### src/rtl/pipeline_pkg.sv
// Shared pipeline definitions: hazard-unit state encoding and register-file constants.
package pipeline_pkg;

  localparam int REG_W = 5;
  localparam logic [REG_W-1:0] REG_ZERO = 5'd0;

  typedef enum logic {
    RUN      = 1'b0,
    LU_STALL = 1'b1
  } hazard_state_e;

endpackage

### src/rtl/sat_counter.sv
// Saturating event counter: increments on inc, sticks at all-ones, clears on reset.
module sat_counter #(
  parameter int COUNT_W = 16
) (
  input  logic               clk,
  input  logic               rst_n,
  input  logic               inc,
  output logic [COUNT_W-1:0] q
);

  logic [COUNT_W-1:0] r_q;

  always_ff @(posedge clk or negedge rst_n) begin
    if (!rst_n) begin
      r_q <= '0;
    end else if (inc && (r_q != '1)) begin
      r_q <= r_q + 1'b1;
    end
  end

  assign q = r_q;

endmodule

### src/rtl/hazard_detection_unit.sv
// ID-stage hazard controller: load-use stalls, taken-branch flushes, memory-wait freezes.
// Optional perf counters (StallCount/FlushCount) are built when HAZARD_PERF_EN is defined.
module hazard_detection_unit
  import pipeline_pkg::*;
#(
  parameter int LOAD_STALL_CYCLES = 1,
  parameter int COUNT_W           = 16
) (
  input  logic               clk,
  input  logic               rst_n,
  input  logic [REG_W-1:0]   IF_ID_RegisterRs,
  input  logic [REG_W-1:0]   IF_ID_RegisterRt,
  input  logic               IF_ID_UsesRt,
  input  logic               ID_EX_MemRead,
  input  logic [REG_W-1:0]   ID_EX_RegisterRt,
  input  logic               EX_BranchTaken,
  input  logic               MEM_Busy,
  output logic               PCWrite,
  output logic               IF_ID_Write,
  output logic               IF_ID_Flush,
  output logic               ID_EX_Bubble,
`ifdef HAZARD_PERF_EN
  output logic               PipeFreeze,
  output logic [COUNT_W-1:0] StallCount,
  output logic [COUNT_W-1:0] FlushCount
`else
  output logic               PipeFreeze
`endif
);

  localparam logic [2:0] LU_REM = 3'(LOAD_STALL_CYCLES - 1);

  hazard_state_e r_state;
  hazard_state_e w_next_state;
  logic [2:0]    r_rem;
  logic [2:0]    w_next_rem;

  logic w_lu;
  logic w_pc;
  logic w_ifid;
  logic w_flush;
  logic w_bub;
  logic w_frz;

  assign w_lu = ID_EX_MemRead && (ID_EX_RegisterRt != REG_ZERO) &&
                ((ID_EX_RegisterRt == IF_ID_RegisterRs) ||
                 (IF_ID_UsesRt && (ID_EX_RegisterRt == IF_ID_RegisterRt)));

  always_comb begin
    w_pc         = 1'b1;
    w_ifid       = 1'b1;
    w_flush      = 1'b0;
    w_bub        = 1'b0;
    w_frz        = 1'b0;
    w_next_state = r_state;
    w_next_rem   = r_rem;
    if (MEM_Busy) begin
      w_pc   = 1'b0;
      w_ifid = 1'b0;
      w_frz  = 1'b1;
    end else if (r_state == LU_STALL) begin
      // EX holds a bubble here, so neither branch nor lu can be meaningful
      w_pc   = 1'b0;
      w_ifid = 1'b0;
      w_bub  = 1'b1;
      w_next_rem = r_rem - 3'd1;
      if (r_rem <= 3'd1) begin
        w_next_state = RUN;
        w_next_rem   = 3'd0;
      end
    end else if (EX_BranchTaken) begin
      w_flush = 1'b1;
      w_bub   = 1'b1;
      w_next_state = RUN;
    end else if (w_lu) begin
      w_pc   = 1'b0;
      w_ifid = 1'b0;
      w_bub  = 1'b1;
      if (LOAD_STALL_CYCLES > 1) begin
        w_next_state = LU_STALL;
        w_next_rem   = LU_REM;
      end
    end
  end

  always_ff @(posedge clk or negedge rst_n) begin
    if (!rst_n) begin
      r_state <= RUN;
      r_rem   <= 3'd0;
    end else begin
      r_state <= w_next_state;
      r_rem   <= w_next_rem;
    end
  end

  // Controls are forced low for as long as reset is held
  assign PCWrite      = rst_n & w_pc;
  assign IF_ID_Write  = rst_n & w_ifid;
  assign IF_ID_Flush  = rst_n & w_flush;
  assign ID_EX_Bubble = rst_n & w_bub;
  assign PipeFreeze   = rst_n & w_frz;

`ifndef SYNTHESIS
  always_ff @(posedge clk) begin
    if (rst_n && !MEM_Busy && (r_state == LU_STALL)) begin
      assert (!EX_BranchTaken);
    end
  end
`endif

`ifdef HAZARD_PERF_EN
  logic w_stall_inc;
  logic w_flush_inc;

  assign w_stall_inc = !MEM_Busy && w_bub && !w_flush;
  assign w_flush_inc = !MEM_Busy && w_flush;

  sat_counter #(.COUNT_W(COUNT_W)) u_stall_cnt (
    .clk   (clk),
    .rst_n (rst_n),
    .inc   (w_stall_inc),
    .q     (StallCount)
  );

  sat_counter #(.COUNT_W(COUNT_W)) u_flush_cnt (
    .clk   (clk),
    .rst_n (rst_n),
    .inc   (w_flush_inc),
    .q     (FlushCount)
  );
`else
  logic w_unused_cfg;
  assign w_unused_cfg = (COUNT_W > 0);
`endif

endmodule

### config.mk
export PLATFORM = asap7
export DESIGN_NAME = hazard_detection_unit
export DESIGN_NICKNAME = d
export VERILOG_FILES = /design/src/rtl/pipeline_pkg.sv /design/src/rtl/sat_counter.sv /design/src/rtl/hazard_detection_unit.sv
export SDC_FILE = /design/constraint.sdc
export NUM_CORES = 1
export LEC_CHECK = 0
export BUFFER_PORTS_ARGS = -buffer_cell BUFx2_ASAP7_75t_R
export CAP_MARGIN = 20
export CORE_AREA = 1.2 1.2 5.3 5.5
export CORNER = WC
export DETAILED_ROUTE_END_ITERATION = 10
export DIE_AREA = 0 0 6.5 6.7
export PLACE_DENSITY = 0.76
export SLEW_MARGIN = 20
export SYNTH_ARGS = -nofsm -noshare
export SYNTH_HDL_FRONTEND = slang
export SYNTH_SLANG_ARGS = --single-unit
### constraint.sdc
# times in ps, capacitances in fF
create_clock -name clk -period 265 [get_ports clk]
set_clock_uncertainty 5 [all_clocks]
set_input_delay 13.25 -clock clk [delete_from_list [all_inputs] [get_ports clk]]
set_output_delay 13.25 -clock clk [all_outputs]
set_load 3 [all_outputs]
==> flow_summary.json, run 1 <==
{
  "hold_viol": 0,
  "cts_root_buffer": "BUFx2",
  "cpMaxStageDelayCell": "OR4x1",
  "violations": "setup timing",
  "area_growth_pct": 77.7,
  "critPathTopFamily": "compound AO/OA/AOI/OAI gates",
  "cp.arrival_ps": 265,
  "p_total_w": 0.0000760,
  "wirelength_um": 139,
  "vias": 566,
  "synth_seq_cells": 4,
  "timing.final.ws_setup_ps": -18.0,
  "path_clk_slew_ps": 15,
  "drtPass1Iterations": 2,
  "path_class": "in -> out",
  "fp.dieH_um": 6.70,
  "rsz0062_at_grt": "yes",
  "n_antenna_cell": 0,
  "cp_slowest_stage_delay_ps": 60,
  "setup_tns_ps": -45.5,
  "crit_top_cell": "BUFx6f",
  "io_buffer_count": 25,
  "min_path_type": "in -> reg",
  "dp_hpwl_um": 117,
  "power_density_nw_per_um2": 7100,
  "slew_headroom_pct": 84.0,
  "power_frac_clock_pct": 19.0,
  "grt_pass1_vias": 593,
  "final_nets": 108,
  "final_cell_mix": "BUFx2 (21), BUFx6f (8), XOR2x2 (7), BUFx3 (7), INVx1 (6)",
  "crit_chain": "BUFx6f -> XOR2x2 -> OR4x1 -> OA21x2 -> OA211x2 -> BUFx6f",
  "drv_cap": 0,
  "cts_buffer_depth": 2,
  "htreeDepth": 1,
  "avgSynthCellArea_um2": 0.131,
  "p_leak_nw": 131,
  "clock_sinks": 4,
  "synth_cell_types": 22,
  "layout_commonest_cell": "BUFx2",
  "netlist_area_um2": 6.02,
  "maxSlewViolCount": 0,
  "m2_length_um": 43,
  "m3_length_um": 61,
  "overflow": 0,
  "switchingPower_w": 0.0000243,
  "period_minus_slack_ps": 283,
  "worstSetupEndpointType": "primary output",
  "pwr-share-seq_pct": 29.4,
  "multiInputGateArea_um2": 4.04,
  "p_comb_share_pct": 51.6,
  "worst_slew_pin_slew_ps": 51.2,
  "fp-row-count": 15,
  "coreArea_um2": 16.4,
  "cp_max_fo": 3,
  "grt_max_degree": 5,
  "status": "finished with violations",
  "groute.usage.overall_pct": 4.31,
  "n_fill_cell": 83,
  "cts_tree": "built",
  "fin_cells": 115,
  "ys.warnings.count": 1,
  "drtAntennaViolNets": 0,
  "drc": 0,
  "wl_per_cell_um": 1.21,
  "pre_cts_slack_ps": -30.4,
  "p_int_w": 0.0000516,
  "start_util_pct": 36.7,
  "synth_cells": 46,
  "viasPerCell": 4.92,
  "irDropWorstVdd_uv": 1970,
  "die_area_um2": 43.6,
  "die_w_um": 6.50,
  "pin_count": 26,
  "drive_gt1_share_pct": 63.5,
  "worst-path-buf-inv": 2,
  "hold-worst-slack_ps": 6.70,
  "switching_share_pct": 31.9,
  "place_congestion": 0.481,
  "cts_buffers": 3,
  "insertion_delay_ps": 50,
  "wl_m4_um": 13,
  "seq_area_frac_synth_pct": 25.2,
  "start_kind": "input pin",
  "worstPathRequired_ps": 247,
  "drtIter0Drc": 7,
  "ff_latch_area_um2": 1.52,
  "dp.cells": 107,
  "max_freq_mhz": 3530,
  "period_share_pct": 107,
  "setup-violations-final": 4,
  "grt_pass1_wl_um": 230
}
[synthesized netlist by cell type]
library cell / instances / area share (%)
AND2x2: 4 / 5.8
AND3x1: 2 / 2.9
AO21x1: 1 / 1.5
AOI21x1: 2 / 3.9
BUFx2: 1 / 1.2
BUFx6f: 1 / 2.4
DFFASRHQNx1: 4 / 25
INVx1: 6 / 4.4
NAND2x1: 1 / 1.5
NAND2x2: 1 / 2.4
NOR2x1: 2 / 2.9
OA211x2: 1 / 1.9
OA21x2: 1 / 1.7
OAI21x1: 1 / 1.9
OAI22x1: 1 / 2.4
OR3x1: 2 / 2.9
OR4x1: 2 / 3.4
OR5x1: 2 / 3.9
TIEHIx1: 1 / 0.73
XNOR2x2: 1 / 2.7
XOR2x1: 2 / 5.8
XOR2x2: 7 / 19
[registers in the layout (all words and copies together) (netlist names)]
| signal | count |
|---|---|
| r_rem | 3 |
| r_state | 1 |
[metrics by stage]
stage                     area (µm²)  utilization (%)
after floorplan                 6.23                -
after global placement          9.00             54.8
after detailed placement        9.00             54.8
after CTS                       10.3             62.8
after global routing            10.7             65.2
final                           10.7             65.2
[worst min-delay path, cell delays in order]
cell     delay, ps
BUFx2           27
OR4x1           30
OAI21x1         12
[area by class of cell]
cell class	count	share of cell area, %
Multi-Input combinational cell	33	37.7
Sequential cell	4	14.2
Tie cell	4	1.63
Clock buffer	3	2.04
Tap cell	30	8.17
Inverter	6	2.45
Timing Repair Buffer	35	33.8
[path summary, 6_finish.rpt]
path                            slack, ps                start          end  depth (start not counted)
worst min register to register        102             r_rem[1]      r_state                          2
worst max-delay path                  -18  ID_EX_RegisterRt[1]  IF_ID_Write                          6
min in group asynchronous               7                rst_n      r_state                          3
worst min-delay path                    7             MEM_Busy     r_rem[0]                          3
max in group asynchronous             229                rst_n     r_rem[1]                          3
worst max register to register         -5              r_state     r_rem[1]                          4
[power by group through the flow]
stage / logic [W] / clock network [W] / registers, W
after CTS: 0.0000384 / 0.0000143 / 0.0000224
final: 0.0000392 / 0.0000145 / 0.0000223
after global routing: 0.0000411 / 0.0000152 / 0.0000227
after global placement: 0.0000346 / 0 / 0.0000223
after floorplan: 0.0000199 / 0 / 0.0000245
after detailed placement: 0.0000349 / 0 / 0.0000224
[routing by layer]
metal  GRT usage (%)  vias up  part of all wire, %
M1                 -      223                    -
M2              7.13      291                   31
M3              8.08       34                   44
M4              2.23       18                  9.4
M5              4.12        0                   15
M6                 0        0                    0
M7                 0        -                    0
[kinds of logic (layout without fill, tap and decap cells)]
logic type             Yosys count  in the layout  share of synthesized area [%]
flip-flops                       4              4                           25.2
AO/OA/AOI/OAI                    7              7                           13.3
XOR/XNOR                        10             10                           27.1
other                            1              4                          0.726
buffers and inverters            8             44                           7.99
AND/OR/NAND/NOR                 16             16                           25.7
[what timing repair did]
item                                    in CTS  in global routing
hold buffers                                 2                  0
gates resized for setup                     29                  8
endpoints found under the setup margin       5                  6
pin swaps                                   10                  6
hold endpoints to repair                     4                  0
setup buffers                                2                  1
Note: power is estimated with default switching activity, not from simulation.
==> run 2, diff against run 1 <==
PLACE_DENSITY = default   (was 0.76)
PLACE_DENSITY_LB_ADDON = 0.12   (was default)
==> run 2 against run 1 <==
The flow still finishes with violations (setup timing). Wire length grew 0.72%. Sequential power is essentially flat. Final area shrank 2.7%. Critical path depth is the same. Worst setup slack gained 1.4 ps. Via count shrank 3.7%. Flip-flop and latch count is the same. Total power shrank 2.0%. Die area is the same. Fmax grew 0.49%. Critical path type unchanged. Critical endpoint is now PCWrite.
==> flow_summary.json, run 2 (synthesized netlist as in run 1, its figures left out) <==
{
  "drtPass1Iterations": 2,
  "die_area_um2": 43.6,
  "m3_usage_pct": 9.07,
  "cp_slowest_stage_delay_ps": 58,
  "largest_register": "r_rem",
  "fp-row-count": 15,
  "final_nets": 110,
  "cts_buffer_depth": 2,
  "largest_register_ffs": 3,
  "setup-violations-final": 5,
  "wirelength_um": 140,
  "viasPerCell": 4.66,
  "p_total_w": 0.0000745,
  "n_antenna_cell": 0,
  "wl_per_cell_um": 1.20,
  "final_cell_mix": "BUFx2 (25), BUFx3 (9), XOR2x2 (7)",
  "cpMaxStageDelayCell": "OR4x1",
  "grt_pass1_wl_um": 241,
  "crit_chain": "BUFx2 -> XOR2x2 -> OR4x1 -> OA21x2 -> OA211x2 -> BUFx6f",
  "hold_viol": 0,
  "setup_tns_ps": -50.7,
  "ff_latch_area_um2": 1.52,
  "grt_pass1_vias": 601,
  "maxSlewViolCount": 0,
  "violations": "setup timing",
  "worstPathRequired_ps": 247,
  "drc": 0,
  "place_congestion": 0.508,
  "p_leak_nw": 122,
  "io_buffer_count": 25,
  "n_fill_cell": 96,
  "cts_root_buffer": "BUFx2",
  "busiest_layer": "M3",
  "slew_headroom_pct": 82.7,
  "start_util_pct": 36.7,
  "largestRegisters": "r_rem (3), r_state (1)",
  "irDropWorstVdd_uv": 2240,
  "drtIter0Drc": 4,
  "path_clk_slew_ps": 14,
  "vias": 545,
  "grt_max_degree": 5,
  "pin_count": 26,
  "drtAntennaViolNets": 0,
  "hold-worst-slack_ps": 1.80,
  "fp.dieH_um": 6.70,
  "groute.usage.overall_pct": 4.45,
  "cp_max_fo": 2,
  "insertion_delay_ps": 50,
  "path_class": "in -> out",
  "period_minus_slack_ps": 282,
  "cts_tree": "built",
  "dp_hpwl_um": 121,
  "die_w_um": 6.50,
  "worst_slew_pin_slew_ps": 55.4,
  "cp.arrival_ps": 263,
  "area_growth_pct": 72.9,
  "power_density_nw_per_um2": 7160,
  "timing.final.ws_setup_ps": -16.6,
  "drive_gt1_share_pct": 63.2,
  "rsz0062_at_grt": "yes",
  "max_freq_mhz": 3550,
  "critPathTopFamily": "compound AO/OA/AOI/OAI gates",
  "worst-path-buf-inv": 2,
  "overflow": 0,
  "cts_buffers": 3,
  "drv_cap": 0,
  "htreeDepth": 1,
  "status": "finished with violations",
  "worstSetupEndpointType": "primary output",
  "coreArea_um2": 16.4,
  "gr-usage-m2_pct": 7.03,
  "clock_sinks": 4,
  "gr-usage-m4_pct": 1.55,
  "start_kind": "input pin",
  "period_share_pct": 106,
  "multiInputGateArea_um2": 3.98,
  "layout_commonest_cell": "BUFx2",
  "min_path_type": "in -> reg"
}
-- run 2: where the power goes --
part	leakage, nW	internal [W]	switching (W)
sequential	8.23	0.0000192	0.00000299
combinational	111	0.0000226	0.0000153
clock	2.83	0.00000885	0.00000541
total	122	0.0000507	0.0000237
-- run 2: worst paths after layout --
kind                                      from        to  slack (ps)  cells past startpoint
setup / recovery           IF_ID_RegisterRt[3]   PCWrite         -17                      6
min in group asynchronous                rst_n   r_state           5                      3
setup reg to reg                       r_state  r_rem[1]          -7                      4
hold reg to reg                       r_rem[2]   r_state         101                      2
max in group asynchronous                rst_n  r_rem[2]         230                      3
hold / removal                        MEM_Busy  r_rem[0]           2                      3
-- run 2: tightest hold or removal path: cells and delay by family --
family | cells | cell delay, ps
AND/OR/NAND/NOR | 1 | 27
buffers and inverters | 1 | 24
AO/OA/AOI/OAI | 1 | 12
-- run 2: cell type report --
| class | instances | area share, % |
|---|---|---|
| timing repair buffer | 37 | 32.5 |
| tap | 30 | 8.40 |
| multi-input combinational | 33 | 38.2 |
| inverter | 6 | 2.52 |
| sequential | 4 | 14.6 |
| clock buffer | 3 | 2.10 |
| tie | 4 | 1.68 |
-- run 2: repair_timing --
action	4_1_cts	5_1_grt
gates cloned	0	0
hold buffers	2	0
pin swaps	11	8
hold endpoints to repair	4	0
endpoints found under the setup margin	5	6
gates resized for setup	24	1
setup buffers	3	1
-- run 2: routing by layer --
metal | up-vias | wire, µm
M6 | 0 | 0
M7 | - | 0
M3 | 38 | 64
M5 | 0 | 21
M1 | 228 | -
M4 | 22 | 11
M2 | 257 | 42
-- run 2: per-stage QoR --
step           std cells  util (%)  setup slack (ps)  area (µm²)
3_3_place_gp         108      55.3             -30.1        9.07
2_1_floorplan         49         -             -10.2        6.23
6_report             117      63.5             -16.6        10.4
4_1_cts              116      62.8             -19.1        10.3
5_1_grt              117      63.5             -22.6        10.4
3_5_place_dp         108      55.3             -30.7        9.07
==> run 3, diff against run 2 <==
clock period = 320 ps   (was 265 ps; I/O delays follow)
==> run 3 against run 2 <==
The flow now finishes without violations. Hold slack better by 3.4 ps. Critical path depth down 4. Non-clock buffer count down 10. First-iteration DRC count down 100%. Die area unchanged. Worst setup slack better by 27 ps. Final area down 14%. Largest power group unchanged.
==> flow_summary.json, run 3 (synthesized netlist as in run 1, its figures left out) <==
{
  "largest_register_ffs": 3,
  "dp_hpwl_um": 114,
  "cp-endpoint": "PCWrite",
  "period_minus_slack_ps": 309,
  "min_path_type": "in -> reg",
  "cts_resized": 0,
  "grt_max_degree": 7,
  "r2r_slack_ps": 33,
  "post-cts-setup-buffers": 0,
  "grt_pass1_vias": 571,
  "overflow": 0,
  "cp.arrival_ps": 288,
  "r2r_end": "r_rem[1]",
  "fp.dieH_um": 6.70,
  "drtPass1Iterations": 1,
  "p_leak_nw": 86.6,
  "cts_root_buffer": "BUFx2",
  "timing.rr.start": "r_state",
  "setup_tns_ps": 0,
  "slew_headroom_pct": 72.7,
  "largestRegisters": "r_rem (3), r_state (1)",
  "die_w_um": 6.50,
  "irDropWorstVdd_uv": 1290,
  "coreArea_um2": 16.4,
  "cts_tree": "built",
  "drv_cap": 0,
  "layout_commonest_cell": "BUFx2",
  "final_util_pct": 54.8,
  "timing.final.ws_setup_ps": 10.6,
  "clock_sinks": 4,
  "vias": 529,
  "largest_register": "r_rem",
  "max_freq_mhz": 3230,
  "insertion_delay_ps": 51,
  "maxSlewViolCount": 0,
  "worstSetupEndpointType": "primary output",
  "drtAntennaViolNets": 0,
  "io_buffer_count": 25,
  "power_density_nw_per_um2": 6130,
  "status": "completed",
  "wl_per_cell_um": 1.25,
  "pin_count": 26,
  "place_congestion": 0.515,
  "start_util_pct": 36.7,
  "area_growth_pct": 49.4,
  "die_area_um2": 43.6,
  "drive_gt1_share_pct": 58.4,
  "period_share_pct": 96.7,
  "worst-r2r-cell-count": 3,
  "fp-row-count": 15,
  "dp.cells": 102,
  "fin_area_um2": 9.00,
  "crit_chain": "OA211x2 -> BUFx2",
  "fin_cells": 107,
  "placed_cell_area_um2": 8.63,
  "path_class": "reg -> out",
  "rsz0062_at_grt": "no",
  "cpMaxStageDelayCell": "DFFASRHQNx1",
  "groute.usage.overall_pct": 4.23,
  "setup-violations-final": 0,
  "drtIter0Drc": 0,
  "wirelength_um": 134,
  "n_antenna_cell": 0,
  "cp_slowest_stage_delay_ps": 119,
  "worst_slew_pin_slew_ps": 87.4,
  "start_kind": "flip-flop",
  "viasPerCell": 4.94,
  "pre_cts_slack_ps": 17.5,
  "cts_buffers": 3,
  "final_nets": 100,
  "worstPathRequired_ps": 299,
  "final_cell_mix": "BUFx2 (30), XOR2x2 (7), INVx1 (6)",
  "htreeDepth": 1,
  "path_clk_slew_ps": 17,
  "cp_max_fo": 6,
  "n_fill_cell": 104,
  "cts_buffer_depth": 2,
  "drc": 0,
  "startpoint": "r_state",
  "grt_pass1_wl_um": 222,
  "hold_viol": 0
}
==> run 3: cell types whose count changed in the layout (fill, tap and decap cells not counted), sizes merged <==
cell | previous run | this run
BUF | 40 | 30
==> run 3: layout make-up <==
type | instances | area (µm²) | area share (%)
clock buffer | 3 | 0.219 | 2.43
inverter | 6 | 0.262 | 2.92
multi-input combinational | 33 | 3.98 | 44.2
sequential | 4 | 1.52 | 16.9
tap | 30 | 0.875 | 9.72
tie | 4 | 0.175 | 1.94
timing repair buffer | 27 | 1.97 | 21.9
==> run 3: stage by stage <==
step	power, W	hold WS [ps]
after floorplan	0.0000365	-17.2
after global placement	0.0000428	9.99
after detailed placement	0.0000429	10.0
after CTS	0.0000556	4.20
after global routing	0.0000585	6.87
final	0.0000551	5.18
==> run 3: worst min path at each step <==
stage	startpoint	endpoint	slack, ps	depth (start not counted)
after global routing	MEM_Busy	r_state	7	3
after floorplan	rst_n	r_rem[0]	-17	0
after CTS	MEM_Busy	r_rem[0]	4	3
after global placement	rst_n	r_state	10	1
after detailed placement	rst_n	r_state	10	1
final	MEM_Busy	r_rem[0]	5	3
==> run 3: report_power, final <==
group	internal, W	leakage, nW	switching, W
clock	0.00000734	2.83	0.00000472
combinational	0.0000131	75.5	0.00000937
sequential	0.0000159	8.23	0.00000461
==> run 3: critical path, delay by kind of cell, from the launching register on <==
family                 cells  cell delay [ps]
buffers and inverters      1               39
AO/OA/AOI/OAI              1               78
flip-flops                 1              119
==> run 3: per-layer routing <==
metal / global-route usage, % / wire length [µm] / share of wire (%) / vias to the layer above
M7: 0 / 0 / 0 / -
M6: 0 / 0 / 0 / 0
M5: 4.22 / 19 / 14 / 0
M4: 1.45 / 11 / 8.2 / 22
M3: 8.23 / 63 / 47 / 37
M2: 7.14 / 40 / 30 / 262
M1: - / - / - / 208
==> run 3: repair_timing <==
item | 4_1_cts | 5_1_grt
endpoints found under the setup margin | 0 | 0
hold buffers | 2 | 0
endpoints found under the hold margin | 4 | 0
